Note: the PDK is modified. The flow below ran on ASAP7 with modified .lib files, in which the cells' delays, pin capacitances and power were randomly rescaled. The results are therefore not those of the original ASAP7. The other PDK files (.lef, .gds, wire RC) are unchanged.

--- config.mk ---
export PLATFORM = asap7
export DESIGN_NAME = dcp_serial_arbiter
export DESIGN_NICKNAME = d
export VERILOG_FILES = /design/src/rtl/dcp_serial_arbiter.sv
export SDC_FILE = /design/constraint.sdc
export NUM_CORES = 1
export LEC_CHECK = 0
export BUFFER_PORTS_ARGS = -buffer_cell BUFx4_ASAP7_75t_R
export CAP_MARGIN = 10
export CORE_MARGIN = 1.2
export CORE_UTILIZATION = 53
export CORNER = WC
export DETAILED_ROUTE_END_ITERATION = 8
export PLACE_DENSITY = 0.89
export SLEW_MARGIN = 0
export SYNTH_ARGS = -nofsm -noshare
export SYNTH_HDL_FRONTEND = slang
export SYNTH_SLANG_ARGS = --single-unit
export WC_NLDM_LIB_FILES = /design/modified/asap7sc7p5t_AO_RVT_SS_nldm_211120.lib /design/modified/asap7sc7p5t_INVBUF_RVT_SS_nldm_220122.lib /design/modified/asap7sc7p5t_OA_RVT_SS_nldm_211120.lib /design/modified/asap7sc7p5t_SIMPLE_RVT_SS_nldm_211120.lib /design/modified/asap7sc7p5t_SEQ_RVT_SS_nldm_220123.lib
--- constraint.sdc ---
# times in ps, capacitances in fF
create_clock -name clk -period 702 [get_ports clk]
set_clock_uncertainty 10 [all_clocks]
set_input_delay 140.4 -clock clk [delete_from_list [all_inputs] [get_ports clk]]
set_output_delay 140.4 -clock clk [all_outputs]
set_load 5 [all_outputs]
--- src/rtl/dcp_serial_arbiter.sv ---
// -----------------------------------------------------------------------------
// dcp_serial_arbiter
//
// Purpose:
//   Shares one serial RX engine and one serial TX engine between up to N debug
//   command processors. Each processor drives req/type(/data) as if it owned
//   the engine. Two independent round-robin arbiters (RX path, TX path) pick
//   one owner each, forward that owner's signals to the engine, and route the
//   engine ack back to the owner only. A per-path watchdog force-releases a
//   grant that stays open too long and sets a sticky error flag.
//
// Ports:
//   clk, rst               clock, synchronous active-high reset
//   req_rx/type_rx         per-processor RX request / type (1 = hex, 0 = char)
//   ack_rx                 per-processor RX ack (only owner bit can be 1)
//   din_rx/flag_rx         RX engine word/flag broadcast to all processors
//   rx_req/rx_type         to RX engine
//   rx_ack/rx_din/rx_flag  from RX engine
//   req_tx/type_tx/dout    per-processor TX request / type / packed data
//   ack_tx                 per-processor TX ack (only owner bit can be 1)
//   tx_req/tx_type/tx_dout to TX engine
//   tx_ack                 from TX engine
//   rx_owner/tx_owner      current owner index (meaningful while busy)
//   rx_busy/tx_busy        grant open
//   timeout_err            sticky watchdog flag, cleared only by rst
// -----------------------------------------------------------------------------

// -----------------------------------------------------------------------------
// dcp_arb_core: one round-robin arbiter with watchdog (used once per path).
//
// Ports:
//   clk, rst     clock, synchronous active-high reset
//   req/type_in  per-processor request and type
//   ack          per-processor ack (engine ack steered to owner)
//   eng_req      request to engine (owner's req, masked on forced release)
//   eng_type     type to engine (owner's type, 0 when idle)
//   eng_ack      ack from engine
//   owner        current owner index
//   busy         grant open
//   force_rel    one-cycle pulse in the cycle the watchdog forces release
// -----------------------------------------------------------------------------
module dcp_arb_core #(
  parameter int N       = 4,
  parameter int TIMEOUT = 1048575
) (
  input  logic         clk,
  input  logic         rst,
  input  logic [N-1:0] req,
  input  logic [N-1:0] type_in,
  output logic [N-1:0] ack,
  output logic         eng_req,
  output logic         eng_type,
  input  logic         eng_ack,
  output logic [2:0]   owner,
  output logic         busy,
  output logic         force_rel
);

  typedef enum logic {
    IDLE  = 1'b0,
    GRANT = 1'b1
  } state_t;

  localparam logic [19:0] WDOG_LAST = 20'(TIMEOUT - 1);

  state_t      state_q, state_d;
  logic [2:0]  owner_q, owner_d;
  logic [2:0]  rr_ptr_q, rr_ptr_d;
  logic [19:0] wdog_q, wdog_d;

  // Requests and types widened to 8 entries so a 3-bit owner index can
  // select them directly; unused slots read as 0.
  logic [7:0] req_pad;
  logic [7:0] type_pad;

  for (genvar gi = 0; gi < 8; gi++) begin : g_pad
    if (gi < N) begin : g_used
      assign req_pad[gi]  = req[gi];
      assign type_pad[gi] = type_in[gi];
    end else begin : g_unused
      assign req_pad[gi]  = 1'b0;
      assign type_pad[gi] = 1'b0;
    end
  end

  // Modulo-N wrap of a value known to be below 2*N.
  function automatic logic [2:0] wrap_n(input logic [3:0] v);
    logic [3:0] r;
    r = (v >= 4'(N)) ? (v - 4'(N)) : v;
    return r[2:0];
  endfunction

  logic [2:0] owner_next;
  assign owner_next = wrap_n({1'b0, owner_q} + 4'd1);

  // Round-robin pick: scan rr_ptr, rr_ptr+1, ... and keep the first hit.
  // Walking the offsets from high to low lets the lowest offset win last.
  logic       pick_found;
  logic [2:0] pick_idx;
  logic [2:0] cand;

  always_comb begin
    pick_found = 1'b0;
    pick_idx   = 3'd0;
    cand       = 3'd0;
    for (int k = N - 1; k >= 0; k--) begin
      cand = wrap_n({1'b0, rr_ptr_q} + 4'(k));
      if (req_pad[cand]) begin
        pick_found = 1'b1;
        pick_idx   = cand;
      end
    end
  end

  logic grant_open;
  assign grant_open = (state_q == GRANT);
  assign force_rel  = grant_open && (wdog_q == WDOG_LAST);

  // Engine side is a pure function of registered state and processor
  // inputs; eng_ack never feeds eng_req.
  assign busy     = grant_open;
  assign owner    = owner_q;
  assign eng_req  = grant_open && req_pad[owner_q] && !force_rel;
  assign eng_type = grant_open && type_pad[owner_q];

  for (genvar gi = 0; gi < N; gi++) begin : g_ack
    assign ack[gi] = grant_open && eng_ack && (owner_q == 3'(gi));
  end

  always_comb begin
    state_d  = state_q;
    owner_d  = owner_q;
    rr_ptr_d = rr_ptr_q;
    wdog_d   = wdog_q;
    case (state_q)
      IDLE: begin
        if (pick_found) begin
          state_d = GRANT;
          owner_d = pick_idx;
          wdog_d  = 20'd0;
        end
      end
      GRANT: begin
        // Release once the owner has withdrawn and the engine has dropped
        // ack; a stuck owner is cut loose by the watchdog instead.
        if (force_rel || (!req_pad[owner_q] && !eng_ack)) begin
          state_d  = IDLE;
          rr_ptr_d = owner_next;
        end else begin
          wdog_d = wdog_q + 20'd1;
        end
      end
    endcase
  end

  always_ff @(posedge clk) begin
    if (rst) begin
      state_q  <= IDLE;
      owner_q  <= 3'd0;
      rr_ptr_q <= 3'd0;
      wdog_q   <= 20'd0;
    end else begin
      state_q  <= state_d;
      owner_q  <= owner_d;
      rr_ptr_q <= rr_ptr_d;
      wdog_q   <= wdog_d;
    end
  end

endmodule

module dcp_serial_arbiter #(
  parameter int N       = 4,
  parameter int DW      = 32,
  parameter int TIMEOUT = 1048575
) (
  input  logic            clk,
  input  logic            rst,
  // RX side, processors
  input  logic [N-1:0]    req_rx,
  input  logic [N-1:0]    type_rx,
  output logic [N-1:0]    ack_rx,
  output logic [DW-1:0]   din_rx,
  output logic            flag_rx,
  // RX engine
  output logic            rx_req,
  output logic            rx_type,
  input  logic            rx_ack,
  input  logic [DW-1:0]   rx_din,
  input  logic            rx_flag,
  // TX side, processors
  input  logic [N-1:0]    req_tx,
  input  logic [N-1:0]    type_tx,
  input  logic [N*DW-1:0] dout,
  output logic [N-1:0]    ack_tx,
  // TX engine
  output logic            tx_req,
  output logic            tx_type,
  output logic [DW-1:0]   tx_dout,
  input  logic            tx_ack,
  // status
  output logic [2:0]      rx_owner,
  output logic [2:0]      tx_owner,
  output logic            rx_busy,
  output logic            tx_busy,
  output logic            timeout_err
);

  logic rx_force_rel;
  logic tx_force_rel;

  dcp_arb_core #(
    .N       (N),
    .TIMEOUT (TIMEOUT)
  ) u_rx_arb (
    .clk       (clk),
    .rst       (rst),
    .req       (req_rx),
    .type_in   (type_rx),
    .ack       (ack_rx),
    .eng_req   (rx_req),
    .eng_type  (rx_type),
    .eng_ack   (rx_ack),
    .owner     (rx_owner),
    .busy      (rx_busy),
    .force_rel (rx_force_rel)
  );

  dcp_arb_core #(
    .N       (N),
    .TIMEOUT (TIMEOUT)
  ) u_tx_arb (
    .clk       (clk),
    .rst       (rst),
    .req       (req_tx),
    .type_in   (type_tx),
    .ack       (ack_tx),
    .eng_req   (tx_req),
    .eng_type  (tx_type),
    .eng_ack   (tx_ack),
    .owner     (tx_owner),
    .busy      (tx_busy),
    .force_rel (tx_force_rel)
  );

  // RX data and flag go to every processor unregistered; each one only
  // consumes din_rx while its own ack_rx is high.
  assign din_rx  = rx_din;
  assign flag_rx = rx_flag;

  // Unpack TX data into 8 slots so the 3-bit owner selects directly.
  logic [DW-1:0] dout_arr [8];

  for (genvar gi = 0; gi < 8; gi++) begin : g_dout
    if (gi < N) begin : g_used
      assign dout_arr[gi] = dout[gi*DW +: DW];
    end else begin : g_unused
      assign dout_arr[gi] = '0;
    end
  end

  // Data to the TX engine is zero whenever no grant is open.
  assign tx_dout = tx_busy ? dout_arr[tx_owner] : '0;

  logic timeout_err_q, timeout_err_d;

  always_comb begin
    timeout_err_d = timeout_err_q | rx_force_rel | tx_force_rel;
  end

  always_ff @(posedge clk) begin
    if (rst) begin
      timeout_err_q <= 1'b0;
    end else begin
      timeout_err_q <= timeout_err_d;
    end
  end

  assign timeout_err = timeout_err_q;

endmodule

--- asap7_excerpts/config.mk ---
# Excerpt of asap7/config.mk
# A value set with ?= is a default, which the design's own settings replace.
export DONT_USE_CELLS          = *x1p*_ASAP7* *xp*_ASAP7*
export DONT_USE_CELLS          += SDF* ICG*
export PLACE_DENSITY ?= 0.60
export MIN_ROUTING_LAYER       ?= M2
export MIN_CLK_ROUTING_LAYER   ?= M4
export MAX_ROUTING_LAYER       ?= M7
--- asap7_excerpts/tech.lef ---
# Excerpt of asap7/lef/asap7_tech_1x_201209.lef
LAYER M2
  TYPE ROUTING ;
  DIRECTION HORIZONTAL ;
  WIDTH 0.018 ;
  PITCH 0.045 0.036 ;
END M2
LAYER M3
  TYPE ROUTING ;
  DIRECTION VERTICAL ;
  PITCH 0.036 ;
  WIDTH 0.018 ;
END M3
LAYER M4
  TYPE ROUTING ;
  DIRECTION HORIZONTAL ;
  PITCH 0.048 ;
  WIDTH 0.024 ;
END M4
LAYER M5
  TYPE ROUTING ;
  DIRECTION VERTICAL ;
  PITCH 0.048 ;
  WIDTH 0.024 ;
END M5
LAYER M6
  TYPE ROUTING ;
  DIRECTION HORIZONTAL ;
  PITCH 0.064 ;
  WIDTH 0.032 ;
END M6
LAYER M7
  TYPE ROUTING ;
  DIRECTION VERTICAL ;
  PITCH 0.064 ;
  WIDTH 0.032 ;
  TYPE ROUTING ;
  DIRECTION VERTICAL ;
END M7
# Excerpt of asap7/lef/asap7sc7p5t_28_R_1x_220121a.lef
SITE asap7sc7p5t
  CLASS CORE ;
  SIZE 0.054 BY 0.270 ;
END asap7sc7p5t
--- asap7_excerpts/setRC.tcl ---
# Excerpt of asap7/setRC.tcl
# kohm/um and fF/um, for estimates until the routed wires are extracted.
set_layer_rc -layer M2 -resistance 4.62311E-02 -capacitance 1.84542E-01
set_layer_rc -layer M3 -resistance 3.63251E-02 -capacitance 1.53955E-01
set_layer_rc -layer M4 -resistance 2.03083E-02 -capacitance 1.89434E-01
set_layer_rc -layer M5 -resistance 1.93005E-02 -capacitance 1.71593E-01
set_layer_rc -layer M6 -resistance 1.18619E-02 -capacitance 1.76146E-01
set_layer_rc -layer M7 -resistance 1.25311E-02 -capacitance 1.47030E-01
set_wire_rc -signal -resistance 3.23151E-02 -capacitance 1.73323E-01
set_wire_rc -clock -resistance 5.13971E-02 -capacitance 1.44549E-01
--- asap7_excerpts/modified/cells.lib ---
/* modified .lib: these are not the original PDK's values */
/* Excerpt of the modified library that the flow read. Cells: for some kinds of gate, the type with
   the most total area after synthesis of run 1. It also covers part of the worst setup path after
   layout of run 1. Delay tables are given for some arcs of that path, cut to the rows and columns
   near its slews and loads. Of an arc's conditions, only those that set its delay on the path are
   kept. Further tables are examples, with their first few index points only. All files have the
   units and conditions of the first. Other cells, attributes and tables are omitted. */
/* /design/modified/asap7sc7p5t_AO_RVT_SS_nldm_211120.lib (modified) */
library (asap7sc7p5t_AO_RVT_SS_nldm_211120) {
  delay_model : table_lookup;
  capacitive_load_unit (1,ff);
  leakage_power_unit : "1pW";
  time_unit : "1ps";
  voltage_unit : "1V";
  nom_voltage : 0.63;
  lu_table_template (delay_template_7x7_x1) {
    variable_1 : input_net_transition;
    variable_2 : total_output_net_capacitance;
  }
  power_lut_template (power_template_7x7_x1) {
    variable_1 : input_transition_time;
    variable_2 : total_output_net_capacitance;
  }
  cell (AO21x1_ASAP7_75t_R) {
    area : 0.08748;
    leakage_power () {
      value : 1148.81;
    }
    pin (Y) {
      direction : output;
      function : "(A1 * A2) + (B)";
      max_capacitance : 46.08;
      timing () {
        related_pin : "A1";
        timing_sense : positive_unate;
        timing_type : combinational;
        cell_rise (delay_template_7x7_x1) {
          index_1 ("5, 10");
          index_2 ("0.72, 1.44, 2.88");
          values ( \
            "21.0961, 25.5853, 33.856", \
            "22.1757, 26.6675, 34.937" \
          );
        }
      }
      internal_power () {
        related_pin : "B";
        when : "(!A1 * !A2)";
        rise_power (power_template_7x7_x1) {
          index_1 ("5, 10");
          index_2 ("0.72, 1.44, 2.88");
          values ( \
            "0.0586229, 0.060546, 0.0620157", \
            "0.0569247, 0.0589223, 0.0605308" \
          );
        }
      }
    }
    pin (A1) {
      direction : input;
      capacitance : 0.550521;
    }
    pin (A2) {
      direction : input;
      capacitance : 0.56523;
    }
    pin (B) {
      direction : input;
      capacitance : 0.566181;
    }
  }
}
/* /design/modified/asap7sc7p5t_INVBUF_RVT_SS_nldm_220122.lib (modified) */
library (asap7sc7p5t_INVBUF_RVT_SS_nldm_211120) {
  lu_table_template (delay_template_7x7_x1) {
    variable_1 : input_net_transition;
    variable_2 : total_output_net_capacitance;
  }
  cell (BUFx2_ASAP7_75t_R) {
    area : 0.0729;
    leakage_power () {
      value : 1037.25;
    }
    pin (Y) {
      direction : output;
      function : "A";
      max_capacitance : 92.16;
    }
    pin (A) {
      direction : input;
      capacitance : 0.400135;
    }
  }
  cell (BUFx4_ASAP7_75t_R) {
    area : 0.10206;
    pin (Y) {
      direction : output;
      function : "A";
      max_capacitance : 184.32;
      timing () {
        related_pin : "A";
        timing_sense : positive_unate;
        timing_type : combinational;
        cell_fall (delay_template_7x7_x1) {
          index_1 ("10, 20");
          index_2 ("2.88, 5.76");
          values ( \
            "27.2905, 30.9533", \
            "29.6, 33.2695" \
          );
        }
      }
    }
    pin (A) {
      direction : input;
      capacitance : 0.403994;
    }
  }
  cell (INVx1_ASAP7_75t_R) {
    area : 0.04374;
    leakage_power () {
      value : 770.802;
    }
    pin (Y) {
      direction : output;
      function : "!A";
      max_capacitance : 46.08;
      timing () {
        related_pin : "A";
        timing_sense : negative_unate;
        timing_type : combinational;
        cell_fall (delay_template_7x7_x1) {
          index_1 ("40, 80, 160, 320");
          index_2 ("11.52, 23.04, 46.08");
          values ( \
            "50.8035, 89.0114, 165.621", \
            "61.6575, 99.5359, 175.795", \
            "82.6585, 121.478, 197.792", \
            "114.784, 163.507, 241.055" \
          );
        }
      }
    }
    pin (A) {
      direction : input;
      capacitance : 0.422499;
    }
  }
}
/* /design/modified/asap7sc7p5t_OA_RVT_SS_nldm_211120.lib (modified) */
library (asap7sc7p5t_OA_RVT_SS_nldm_211120) {
  lu_table_template (delay_template_7x7_x1) {
    variable_1 : input_net_transition;
    variable_2 : total_output_net_capacitance;
  }
  cell (OA211x2_ASAP7_75t_R) {
    area : 0.11664;
    leakage_power () {
      value : 1212.15;
    }
    pin (Y) {
      direction : output;
      function : "(A1 * B * C) + (A2 * B * C)";
      max_capacitance : 92.16;
      timing () {
        related_pin : "C";
        timing_sense : positive_unate;
        timing_type : combinational;
        when : "(A1 * A2 * B)";
        cell_fall (delay_template_7x7_x1) {
          index_1 ("160, 320");
          index_2 ("1.44, 2.88, 5.76");
          values ( \
            "60.0424, 63.7087, 69.3358", \
            "80.7582, 84.8766, 91.1141" \
          );
        }
      }
    }
    pin (A1) {
      direction : input;
      capacitance : 0.488719;
    }
    pin (A2) {
      direction : input;
      capacitance : 0.519915;
    }
    pin (B) {
      direction : input;
      capacitance : 0.394137;
    }
    pin (C) {
      direction : input;
      capacitance : 0.405168;
    }
  }
}
/* /design/modified/asap7sc7p5t_SIMPLE_RVT_SS_nldm_211120.lib (modified) */
library (asap7sc7p5t_SIMPLE_RVT_SS_nldm_211120) {
  lu_table_template (delay_template_7x7_x1) {
    variable_1 : input_net_transition;
    variable_2 : total_output_net_capacitance;
  }
  power_lut_template (power_template_7x7_x1) {
    variable_1 : input_transition_time;
    variable_2 : total_output_net_capacitance;
  }
  cell (AND2x2_ASAP7_75t_R) {
    area : 0.08748;
    leakage_power () {
      value : 1897.11;
    }
    pin (Y) {
      direction : output;
      function : "(A * B)";
      max_capacitance : 92.16;
      timing () {
        related_pin : "A";
        timing_sense : positive_unate;
        timing_type : combinational;
        cell_rise (delay_template_7x7_x1) {
          index_1 ("5, 10");
          index_2 ("1.44, 2.88, 5.76");
          values ( \
            "16.7156, 20.0673, 25.9706", \
            "17.558, 20.908, 26.8154" \
          );
        }
      }
      internal_power () {
        related_pin : "B";
        rise_power (power_template_7x7_x1) {
          index_1 ("5, 10");
          index_2 ("1.44, 2.88, 5.76");
          values ( \
            "0.141625, 0.147796, 0.153276", \
            "0.139893, 0.145655, 0.151285" \
          );
        }
      }
    }
    pin (A) {
      direction : input;
      capacitance : 0.469871;
    }
    pin (B) {
      direction : input;
      capacitance : 0.514907;
    }
  }
  cell (NAND2x1_ASAP7_75t_R) {
    area : 0.08748;
    leakage_power () {
      value : 999.502;
    }
    pin (Y) {
      direction : output;
      function : "(!A) + (!B)";
      max_capacitance : 46.08;
      timing () {
        related_pin : "A";
        timing_sense : negative_unate;
        timing_type : combinational;
        cell_rise (delay_template_7x7_x1) {
          index_1 ("5, 10");
          index_2 ("0.72, 1.44, 2.88");
          values ( \
            "7.85002, 10.3392, 15.2125", \
            "8.71229, 11.2228, 16.1164" \
          );
        }
      }
    }
    pin (A) {
      direction : input;
      capacitance : 1.03589;
    }
    pin (B) {
      direction : input;
      capacitance : 1.03538;
    }
  }
  cell (NOR2x1_ASAP7_75t_R) {
    area : 0.08748;
    leakage_power () {
      value : 1311.95;
    }
    pin (Y) {
      direction : output;
      function : "(!A * !B)";
      max_capacitance : 46.08;
      timing () {
        related_pin : "A";
        timing_sense : negative_unate;
        timing_type : combinational;
        cell_rise (delay_template_7x7_x1) {
          index_1 ("5, 10, 20");
          index_2 ("0.72, 1.44, 2.88");
          values ( \
            "8.50627, 11.3428, 16.954", \
            "9.50185, 12.3595, 17.9937", \
            "11.2253, 14.1043, 19.7728" \
          );
        }
      }
    }
    pin (A) {
      direction : input;
      capacitance : 0.742762;
    }
    pin (B) {
      direction : input;
      capacitance : 0.754967;
    }
  }
  cell (OR2x2_ASAP7_75t_R) {
    area : 0.08748;
    leakage_power () {
      value : 1106.17;
    }
    pin (Y) {
      direction : output;
      function : "(A) + (B)";
      max_capacitance : 92.16;
      timing () {
        related_pin : "A";
        timing_sense : positive_unate;
        timing_type : combinational;
        cell_rise (delay_template_7x7_x1) {
          index_1 ("5, 10, 20");
          index_2 ("1.44, 2.88");
          values ( \
            "19.0834, 22.9651", \
            "20.461, 24.339", \
            "23.0712, 26.9392" \
          );
        }
      }
    }
    pin (A) {
      direction : input;
      capacitance : 0.425731;
    }
    pin (B) {
      direction : input;
      capacitance : 0.438139;
    }
  }
  cell (TIELOx1_ASAP7_75t_R) {
    area : 0.04374;
    leakage_power () {
      value : 2.01995;
    }
    pin (L) {
      direction : output;
      function : "0";
    }
  }
  cell (XOR2x2_ASAP7_75t_R) {
    area : 0.16038;
    leakage_power () {
      value : 2501.56;
    }
    pin (Y) {
      direction : output;
      function : "(A * !B) + (!A * B)";
      max_capacitance : 92.16;
      timing () {
        related_pin : "A";
        timing_sense : positive_unate;
        timing_type : combinational;
        when : "!B";
        cell_rise (delay_template_7x7_x1) {
          index_1 ("5, 10");
          index_2 ("1.44, 2.88");
          values ( \
            "17.1702, 20.3438", \
            "17.9273, 21.0942" \
          );
        }
      }
    }
    pin (A) {
      direction : input;
      capacitance : 0.686277;
    }
    pin (B) {
      direction : input;
      capacitance : 0.729936;
    }
  }
}
/* /design/modified/asap7sc7p5t_SEQ_RVT_SS_nldm_220123.lib (modified) */
library (asap7sc7p5t_SEQ_RVT_SS_nldm_220123) {
  lu_table_template (delay_template_7x7) {
    variable_1 : input_net_transition;
    variable_2 : total_output_net_capacitance;
  }
  power_lut_template (passive_power_template_7x1) {
    variable_1 : input_transition_time;
  }
  cell (DFFHQNx1_ASAP7_75t_R) {
    area : 0.2916;
    leakage_power () {
      value : 1763.01;
    }
    pin (QN) {
      direction : output;
      function : "IQN";
      max_capacitance : 46.08;
      timing () {
        related_pin : "CLK";
        timing_sense : non_unate;
        timing_type : rising_edge;
        cell_rise (delay_template_7x7) {
          index_1 ("20, 40, 80");
          index_2 ("5.76, 11.52");
          values ( \
            "83.2615, 110.617", \
            "88.1532, 115.512", \
            "95.616, 122.969" \
          );
        }
      }
    }
    pin (CLK) {
      direction : input;
      capacitance : 0.361777;
      internal_power () {
        when : "(!D * !QN)";
        fall_power (passive_power_template_7x1) {
          index_1 ("5, 10");
          values ( \
            "0.383607, 0.381819" \
          );
        }
      }
    }
    pin (D) {
      direction : input;
      capacitance : 0.425028;
    }
    ff (IQN,IQNN) {
      clocked_on : "CLK";
      next_state : "!D";
    }
  }
}
# results with the modified .lib
; ---- Cells and area after synthesis of run 1, for the excerpt's cell types
[synth_cells_by_type]
columns = cell, count, area_um2
row1 = DFFHQNx1, 51, 14.872
row2 = AO21x1, 94, 8.223
row3 = AND2x2, 81, 7.086
row4 = BUFx2, 83, 6.051
row5 = OA211x2, 50, 5.832
row6 = OR2x2, 44, 3.849
row7 = NOR2x1, 26, 2.274
row8 = INVx1, 43, 1.881
row9 = NAND2x1, 17, 1.487
row10 = XOR2x2, 3, 0.481
row11 = TIELOx1, 1, 0.044
row12 = other types (24), 157, 17.394
row13 = total, 650, 69.474

; ---- Worst setup path after layout of run 1, arc by arc
; Extracted parasitics: loads include the wires, and delays are computed at the effective capacitance, not at the whole load.
[layout_launch]
path_type = reg-to-output
launch_clock_arrival_ps = 51.6
[layout_path_arcs]
columns = cell, pins, edges, input_wire_delay_ps, input_transition_ps, fanout, output_load_fF, cell_delay_ps
row1 = DFFHQNx1, CLK to QN, rise to rise, 0.0, 24.4, 12, 8.60, 97.1
row2 = INVx1, A to Y, rise to fall, 1.5, 102.3, 39, 23.95, 103.0
row3 = OA211x2, C to Y, fall to fall, 12.7, 189.2, 1, 0.68, 61.8
row4 = BUFx4, A to Y, fall to fall, 0.1, 14.5, 1, 5.25, 31.0
[layout_path_end]
t_arrival_ps = 359.5
required_ps = 551.6
slack_ps = 192.1

# results with the modified .lib
==> metrics.md, run 1 <==
| Metric | Value |
|---|---|
| HPWL after detailed placement | 1.52 mm |
| Crit path max fanout | 39 |
| Crit Path Class | flop to primary output |
| FF-to-FF setup slack | 306 ps |
| Detailed-route via count | 6,682 |
| Sequential fraction of the synthesis area | 21.4% |
| Drt total wl | 1.98 mm |
| DRC viols | 0 |
| Final Hold Fails | 0 |
| DR vias/cell | 7.82 |
| Syn avg cell area | 0.107 sq um |
| RR Startpoint | u_tx_arb.busy |
| Die Area | 192 sq um |
| Antenna viol nets, final | 0 |
| Crit end category | primary output |
| P per Cell Area | 2440 nW/um^2 |
| Actual slew at the worst max-slew pin | 260 ps |
| Routability Congestion | 0.608 |
| Hold Slack | 39.8 ps |
| Post-CTS sizing | 0 |
| Status | complete, no violations |
| ANT cells | 0 |
| R2R Path End | u_tx_arb.wdog_q[14] |
| Fraction of layout cells with a size suffix above 1 | 54.1% |
| IR drop worst, VDD | 1080 uV |
| WL/cell | 2.31 microns |
| Core box area | 126 sq um |
| Postcts setup bufs | 0 |
| Synth-to-Final Area Change | 25.2% |
| Reg clk slew, reported paths | 24 ps |
| Critical path launch point | u_tx_arb.busy |
| CP Data Arrival Time | 360 ps |
| Final worst path period need | 510 ps |
| Cts hold-fix bufs | 0 |
| Finished Layout Cells | 855 |
| DR iter-0 viols | 176 |
| Count of warnings emitted by yosys | 1 |
| Die width | 13.8 microns |
| Final period util | 72.6% |
| Initial DRT Pass Iterations | 4 |
| FF+latch count, synth | 51 |
| Cells after Synth | 650 |
| Initial core utilization | 55.1% |
| CTS Sinks | 51 |
| TritonCTS clock tree | done |
| Final setup viols | 0 |
| Placed insts | 848 |
| Yosys cell types | 35 |
| # port buffers | 198 |
| Skew-Pair Late Insertion Delay | 53 ps |
| Root Driver | BUFx4 |
| Die H | 13.8 microns |
| Cts bufs inserted | 5 |
| Tot GR Track Use | 11.9% |
| Largest net degree at the start of global routing | 76 |
| Gr ovfl total | 0 |
| Crit path to | tx_dout[6] |
| Slew HR | 18.9% |
| Num rows | 41 |
| Worst min-delay path category | flop to flop |
| Critical Path Start Type | flop |
| Slew Limit Fails | 0 |
| Setup TNS | 0 ps |
| First-pass GRT wire length | 3.02 mm |
| Max cap viols | 0 |
| RSZ-0062 raised after global routing | no |
| Syn Std Cell Area | 69.5 sq um |
| IO Pins | 267 |
| Vias in the first global route | 5,881 |
| Fmax | 1960 MHz |
| Worst path required time | 552 ps |
| Maximum level of the CTS H-tree | 2 |
| Final nets | 954 |
| Maximum root-to-sink buffer count | 2 |
| Leak pwr | 744 nW |
| FF-to-FF path depth | 5 |
-- logic make-up after synthesis --
family / Yosys count / share of synthesized area [%]
AND/OR/NAND/NOR: 257 / 34.2
AO/OA/AOI/OAI: 206 / 31.1
buffers and inverters: 130 / 12.0
flip-flops: 51 / 21.4
XOR/XNOR: 5 / 1.15
other: 1 / 0.0630
-- where the power goes --
part	internal [mW]	switching, mW	leakage [nW]
registers	0.0595	0.00313	73.4
logic	0.0566	0.0476	660
clock network	0.0255	0.0188	11.5
total	0.142	0.0696	744
-- cell type report --
type	instances	area, sq um
timing repair buffer	201	20.5
sequential	51	14.9
multi-input combinational	468	46.2
inverter	44	1.95
clock inverter	1	0.0875
clock buffer	6	0.948
tap	82	2.39
fill	688	39.1
tie	2	0.0875
-- routing by layer --
metal,share of wire (%),vias to the layer above,wire (microns),GRT usage (%)
M7,0,-,0,0
M6,0.15,0,3,0.321
M5,4.3,16,85,3.35
M4,16,125,322,4.88
M3,45,631,895,23.2
M2,34,3422,669,26.4
M1,-,2488,-,-
-- cells in the final DEF (no fill, tap or decap) --
master and n:
BUFx4 203, AO21x1 94, AND2x2 81, OA211x2 50
DFFHQNx1 50, OR2x2 44, INVx1 42, NOR2x1 26
OR3x1 25, OR4x1 25, OA21x2 24, NAND2x1 17
AND3x1 14, OAI21x1 12, AND5x1 8, AOI21x1 8
OR5x1 6, AND4x1 5, AOI22x1 5, AO32x1 4
NOR3x1 3, XOR2x2 3, AOI211x1 3, BUFx3 3
INVx2 2, NAND3x1 2, AO221x1 2, XNOR2x2 2
TIELOx1 2, AO31x2 1, AO22x1 1, AND2x4 1
OA31x2 1, AOI221x1 1, BUFx24 1, INVx4 1
DFFHQNx2 1
-- stage by stage --
step	utilization, %	instance area (sq um)	worst slack (ps)	power (mW)
after floorplan	-	69.5	286	0.141
after global placement	68.2	86.0	257	0.168
after detailed placement	68.2	86.0	257	0.169
after CTS	69.0	87.0	198	0.212
after global routing	69.0	87.0	182	0.218
final	69.0	87.0	192	0.212
-- state kept, by name, summed over array words and instances, names as in the netlist --
register	flops
u_rx_arb.owner	2
u_rx_arb.rr_ptr_q	2
u_tx_arb.rr_ptr_q	2
timeout_err	1
u_tx_arb.wdog_q	20
u_tx_arb.busy	1
u_tx_arb.owner	2
u_rx_arb.wdog_q	20
u_rx_arb.busy	1
-- critical path: stages (launching register included) --
cell	delay, ps
DFFHQNx1	97
INVx1	103
OA211x2	62
BUFx4	31
-- cell usage after synthesis --
cell type	n	area (sq um)
AND3x1	14	1.22
OR5x1	6	0.700
OR2x2	44	3.85
AOI22x1	5	0.729
AND4x1	5	0.510
NOR3x1	3	0.481
OR4x1	25	2.55
NAND2x1	17	1.49
OA31x2	1	0.219
BUFx2	83	6.05
AO22x1	1	0.131
AO31x2	1	0.233
AND2x2	81	7.09
AO32x1	4	0.467
OAI21x1	12	1.40
NOR2x1	26	2.27
INVx2	1	0.0583
XOR2x2	3	0.481
DFFHQNx1	51	14.9
AOI211x1	3	0.525
OA21x2	24	2.45
BUFx3	1	0.0875
OA211x2	50	5.83
AND2x4	1	0.146
AO221x1	2	0.292
NAND3x1	2	0.321
BUFx6f	2	0.292
TIELOx1	1	0.0437
XNOR2x2	2	0.321
INVx1	43	1.88
AND5x1	8	0.933
AOI221x1	1	0.204
OR3x1	25	2.19
AO21x1	94	8.22
AOI21x1	8	0.933
-- worst min path at each step --
stage | to | slack, ps | start | cells past startpoint
6_report | u_tx_arb.wdog_q[7] | 40 | u_tx_arb.wdog_q[7] | 1
3_5_place_dp | u_tx_arb.wdog_q[7] | 40 | u_tx_arb.wdog_q[7] | 1
3_3_place_gp | u_tx_arb.wdog_q[7] | 39 | u_tx_arb.wdog_q[7] | 1
2_1_floorplan | u_tx_arb.wdog_q[7] | 38 | u_tx_arb.wdog_q[7] | 1
5_1_grt | u_tx_arb.wdog_q[7] | 43 | u_tx_arb.wdog_q[7] | 1
4_1_cts | u_tx_arb.wdog_q[7] | 40 | u_tx_arb.wdog_q[7] | 1
Note: power is estimated with default switching activity, not from simulation.
==> run 2: changes to the inputs <==
--- a/config.mk
+++ b/config.mk
@@ -8,10 +8,10 @@
 export BUFFER_PORTS_ARGS = -buffer_cell BUFx4_ASAP7_75t_R
 export CAP_MARGIN = 10
 export CORE_MARGIN = 1.2
-export CORE_UTILIZATION = 53
+export CORE_UTILIZATION = 49
 export CORNER = WC
 export DETAILED_ROUTE_END_ITERATION = 8
-export PLACE_DENSITY = 0.89
+export PLACE_DENSITY = 0.84
 export SLEW_MARGIN = 0
 export SYNTH_ARGS = -nofsm -noshare
 export SYNTH_HDL_FRONTEND = slang
==> constraint.sdc (replaced) <==
# times in ps, capacitances in fF
create_clock -name clk -period 470 [get_ports clk]
set_clock_uncertainty 10 [all_clocks]
set_input_delay 94 -clock clk [delete_from_list [all_inputs] [get_ports clk]]
set_output_delay 94 -clock clk [all_outputs]
set_load 5 [all_outputs]
# results with the modified .lib
==> run 2 against run 1 <==
Effect of this change:
- non-clock buffer count is 7 higher
- hold slack worse by 1.3 ps
- critical path type unchanged
- first-iteration DRC count down 23%
- highest routed layer unchanged
- die area is 6.7% higher
- routed wire length shrank 0.20%
- worst setup slack lost 170 ps
- global-route usage decreased by 0.69 points
- clock power rose by 20%
==> metrics.md, run 2 (synthesized netlist as in run 1, its figures left out) <==
| Metric | Value |
|---|---|
| Status | complete, no violations |
| RSZ-0062 raised after global routing | no |
| Commonest non-fill, non-tap cells in the layout | BUFx4, AO21x1, AND2x2 |
| Largest net degree at the start of global routing | 41 |
| Root Driver | BUFx4 |
| Post-CTS sizing | 0 |
| Actual slew at the worst max-slew pin | 108 ps |
| Die Area | 205 sq um |
| Register area | 14.9 sq um |
| Slew HR | 66.4% |
| Fmax | 2210 MHz |
| Core box area | 137 sq um |
| Combinational Power Share | 52.1% |
| Psw | 0.103 mW |
| Tot GR Track Use | 11.2% |
| Fraction of layout cells with a size suffix above 1 | 54.5% |
| Maximum level of the CTS H-tree | 2 |
| Die H | 14.3 microns |
| HPWL after detailed placement | 1.53 mm |
| DR vias/cell | 7.55 |
| Slew Limit Fails | 0 |
| Power, Total | 0.305 mW |
| Final period util | 96.2% |
| Detailed-route via count | 6,546 |
| Cts bufs inserted | 5 |
| Crit Path Class | flop to primary output |
| # port buffers | 198 |
| Final setup viols | 0 |
| Postcts setup bufs | 0 |
| Worst path required time | 366 ps |
| Initial DRT Pass Iterations | 4 |
| Num rows | 43 |
| Switching share of power | 33.7% |
| Crit path max fanout | 6 |
| Clock power frac | 17.6% |
| TritonCTS clock tree | done |
| Reg clk slew, reported paths | 24 ps |
| Placed inst area | 86.7 sq um |
| DR iter-0 viols | 135 |
| Design area | 87.5 sq um |
| P_int | 0.201 mW |
| Setup TNS | 0 ps |
| Part of the power in registers | 30.3% |
| DP Worst Slack | 78.0 ps |
| Final nets | 961 |
| IO Pins | 267 |
| Worst min-delay path category | flop to flop |
| Fill cells | 741 |
| CP Data Arrival Time | 348 ps |
| Maximum root-to-sink buffer count | 2 |
| Cts hold-fix bufs | 0 |
| Critical Path Start Type | flop |
| Initial core utilization | 50.6% |
| Leak pwr | 747 nW |
| Biggest regs | u_rx_arb.wdog_q x20, u_tx_arb.wdog_q x20 |
| Area of the multi-input gates | 46.2 sq um |
| ANT cells | 0 |
| Max cap viols | 0 |
| Gr ovfl total | 0 |
| WL/cell | 2.28 microns |
| Drt total wl | 1.97 mm |
| P per Cell Area | 3480 nW/um^2 |
| First-pass GRT wire length | 3.04 mm |
| Routability Congestion | 0.625 |
| DRC viols | 0 |
| Die width | 14.3 microns |
| IR drop worst, VDD | 1590 uV |
| Final Hold Fails | 0 |
| Antenna viol nets, final | 0 |
| Crit end category | primary output |
| Leading cell type in the layout, fill and taps excluded | BUFx4 |
| Final Util | 63.7% |
| CTS Sinks | 51 |
| Final worst-path setup slack | 17.9 ps |
| Final worst path period need | 452 ps |
| Skew-Pair Late Insertion Delay | 53 ps |
| Synth-to-Final Area Change | 26.0% |
| Vias in the first global route | 5,876 |
==> run 2: cell types whose count changed in the layout (fill, tap and decap cells not counted) <==
| cell | before | now |
|---|---|---|
| BUFx2 | 0 | 1 |
| BUFx3 | 3 | 10 |
| INVx4 | 1 | 0 |
| BUFx4f | 0 | 2 |
| BUFx24 | 1 | 0 |
==> run 2: per-stage QoR <==
step	hold WS, ps	std cells
floorplan	37.8	651
global placement	39.2	859
detailed placement	39.5	859
CTS	39.1	867
global route	40.2	867
finish	38.5	867
==> run 2: power by group through the flow <==
stage / Sequential, mW / Combinational (mW) / Clock, mW
finish: 0.0923 / 0.159 / 0.0535
global route: 0.0925 / 0.165 / 0.0565
CTS: 0.0923 / 0.159 / 0.0539
detailed placement: 0.0952 / 0.159 / 0
global placement: 0.0951 / 0.157 / 0
floorplan: 0.0935 / 0.116 / 0
==> run 2: worst max-delay path: stages (launching register included) <==
cell	delay, ps
DFFHQNx1	74
OR4x1	49
OR5x1	61
OR4x1	49
INVx1	10
OR4x1	16
INVx1	6
BUFx4	29
==> run 2: area by class of cell <==
type / count / area share, %
multi-input combinational: 468 / 52.8
timing repair buffer: 208 / 24.1
sequential: 51 / 17.0
tap: 86 / 2.87
inverter: 44 / 2.23
clock buffer: 8 / 0.933
tie: 2 / 0.100
==> run 2: worst paths after layout <==
path,slack (ps),cells past startpoint,startpoint,end
worst max-delay path,18,7,u_tx_arb.wdog_q[8],tx_req
worst min-delay path,38,1,u_tx_arb.wdog_q[7],u_tx_arb.wdog_q[7]
worst max register to register,102,6,u_rx_arb.wdog_q[2],u_rx_arb.wdog_q[16]
worst min register to register,38,1,u_tx_arb.wdog_q[7],u_tx_arb.wdog_q[7]
==> run 2: layer usage <==
metal / vias to the layer above / global-route usage [%] / wire length [microns]
M7: - / 0 / 0
M6: 0 / 0.241 / 2
M5: 12 / 2.40 / 68
M4: 130 / 4.45 / 273
M3: 552 / 21.8 / 895
M2: 3349 / 25.5 / 733
M1: 2503 / - / -
==> run 3: changes to the inputs <==
--- a/config.mk
+++ b/config.mk
@@ -7,7 +7,7 @@
 export LEC_CHECK = 0
 export BUFFER_PORTS_ARGS = -buffer_cell BUFx4_ASAP7_75t_R
 export CAP_MARGIN = 10
-export CORE_MARGIN = 1.2
+export CORE_MARGIN = 1
 export CORE_UTILIZATION = 49
 export CORNER = WC
 export DETAILED_ROUTE_END_ITERATION = 8
# results with the modified .lib
==> run 3 against run 2 <==
Effect of this change:
- sequential share of layout area barely moved
- register-to-register slack hardly changed
- global-route usage up 0.25 points
- power fell by 1.1%
- flip-flop and latch count stayed put
- maximum frequency increased by 0.76%
- worst setup slack improved by 3.4 ps
- first-iteration DRC count grew 57%
- clock power fell by 8.0%
- utilization shrank 0.16 points
- routed wire length fell by 4.5%
- largest cell class unchanged
==> metrics.md, run 3 (synthesized netlist as in run 1, its figures left out) <==
| Metric | Value |
|---|---|
| Slowest cell on crit path | DFFHQNx1 |
| Part of the power in registers | 30.8% |
| Root Driver | BUFx4 |
| First-pass GRT wire length | 2.93 mm |
| Clock power frac | 16.3% |
| Antenna viol nets, final | 0 |
| Cts hold-fix bufs | 0 |
| Die Area | 193 sq um |
| CTS Sinks | 51 |
| Maximum root-to-sink buffer count | 2 |
| Max cap viols | 0 |
| Post-CTS sizing | 0 |
| Commonest non-fill, non-tap cells in the layout | BUFx4, AO21x1, AND2x2 |
| Leak pwr | 750 nW |
| Switching share of power | 33.7% |
| Initial core utilization | 50.4% |
| IO Pins | 267 |
| Die H | 13.9 microns |
| # port buffers | 198 |
| Die width | 13.9 microns |
| Final setup viols | 0 |
| Final worst path period need | 449 ps |
| Num rows | 43 |
| Skew-Pair Late Insertion Delay | 52 ps |
| Maximum level of the CTS H-tree | 2 |
| Cts bufs inserted | 5 |
| Final period util | 95.5% |
| Hold Path Cell Cnt | 1 |
| Most frequent CP cell | OR4x1 |
| Gr ovfl total | 0 |
| Fmax | 2230 MHz |
| Actual slew at the worst max-slew pin | 105 ps |
| Fill cells | 750 |
| Postcts setup bufs | 0 |
| Worst min-delay path category | flop to flop |
| HPWL after detailed placement | 1.48 mm |
| Psw | 0.101 mW |
| DR vias/cell | 7.58 |
| Crit path largest cell delay | 71 ps |
| Worst path required time | 366 ps |
| Crit path max fanout | 5 |
| Slew Limit Fails | 0 |
| P per Cell Area | 3440 nW/um^2 |
| Routability Congestion | 0.671 |
| Vias in the first global route | 5,997 |
| Biggest regs | u_rx_arb.wdog_q x20, u_tx_arb.wdog_q x20 |
| Slew HR | 67.2% |
| Fraction of layout cells with a size suffix above 1 | 54.6% |
| RSZ-0062 raised after global routing | no |
| Largest net degree at the start of global routing | 41 |
| Final nets | 962 |
| Crit Path Class | flop to primary output |
| P_int | 0.199 mW |
| Final Hold Fails | 0 |
| Critical Path, Cell by Cell | OR4x1, OR5x1, OR4x1, INVx1, OR4x1, INVx1, BUFx4 |
| Initial DRT Pass Iterations | 3 |
| Drt total wl | 1.89 mm |
| Crit end category | primary output |
| Detailed-route via count | 6,582 |
| Setup TNS | 0 ps |
| WL/cell | 2.17 microns |
| CP Data Arrival Time | 345 ps |
| Status | complete, no violations |
| DR iter-0 viols | 212 |
| FF-to-FF path depth | 6 |
| DRC viols | 0 |
| Synth-to-Final Area Change | 26.2% |
| DP Worst Slack | 80.3 ps |
| IR drop worst, VDD | 1630 uV |
| Reg clk slew, reported paths | 23 ps |
| Leading cell type in the layout, fill and taps excluded | BUFx4 |
| Hold Slack | 40.0 ps |
| Combinational Power Share | 52.9% |
| Tot GR Track Use | 11.4% |
| ANT cells | 0 |
| TritonCTS clock tree | done |
| Core box area | 138 sq um |
| Critical Path Start Type | flop |
| Final worst-path setup slack | 21.3 ps |
## run 3: power by group through the flow
stage | clock (mW) | sequential (mW) | combinational [mW]
3_3_place_gp | 0 | 0.0956 | 0.157
6_report | 0.0492 | 0.0929 | 0.159
5_1_grt | 0.0525 | 0.0931 | 0.165
2_1_floorplan | 0 | 0.0935 | 0.116
3_5_place_dp | 0 | 0.0957 | 0.159
4_1_cts | 0.0497 | 0.0929 | 0.159
## run 3: path summary, 6_finish.rpt
path / start / end / slack [ps]
setup reg to reg: u_rx_arb.wdog_q[2] / u_rx_arb.wdog_q[16] / 103
hold reg to reg: u_tx_arb.wdog_q[7] / u_tx_arb.wdog_q[7] / 40
setup / recovery: u_tx_arb.wdog_q[9] / tx_req / 21
hold / removal: u_tx_arb.wdog_q[7] / u_tx_arb.wdog_q[7] / 40
## run 3: final cells by class
type	instances	area [sq um]	share of cell area, %
Clock buffer	8	0.729	0.831
Inverter	44	1.95	2.23
Multi-Input combinational cell	468	46.2	52.7
Sequential cell	51	14.9	17.0
Tap cell	86	2.51	2.86
Tie cell	2	0.0875	0.0998
Timing Repair Buffer	209	21.3	24.3
## run 3: metrics by stage
stage | instances | cell area (sq um) | utilization (%) | power [mW]
3_5_place_dp | 860 | 87.0 | 63.1 | 0.255
4_1_cts | 868 | 87.7 | 63.6 | 0.302
2_1_floorplan | 651 | 69.5 | - | 0.210
3_3_place_gp | 860 | 87.0 | 63.1 | 0.253
5_1_grt | 868 | 87.7 | 63.6 | 0.311
6_report | 868 | 87.7 | 63.6 | 0.301
## run 3: worst max-delay path: cells and delay by family, from the launching register on
kind / cells / cell delay [ps]
and+or+nand+nor: 4 / 176
DFF: 1 / 71
buffers and inverters: 3 / 45
## run 3: routing by layer
layer / GRT usage [%] / routed length (microns)
M4: 3.88 / 266
M3: 21.6 / 838
M2: 26.2 / 675
M7: 0 / 0
M5: 4.05 / 99
M6: 0.424 / 5
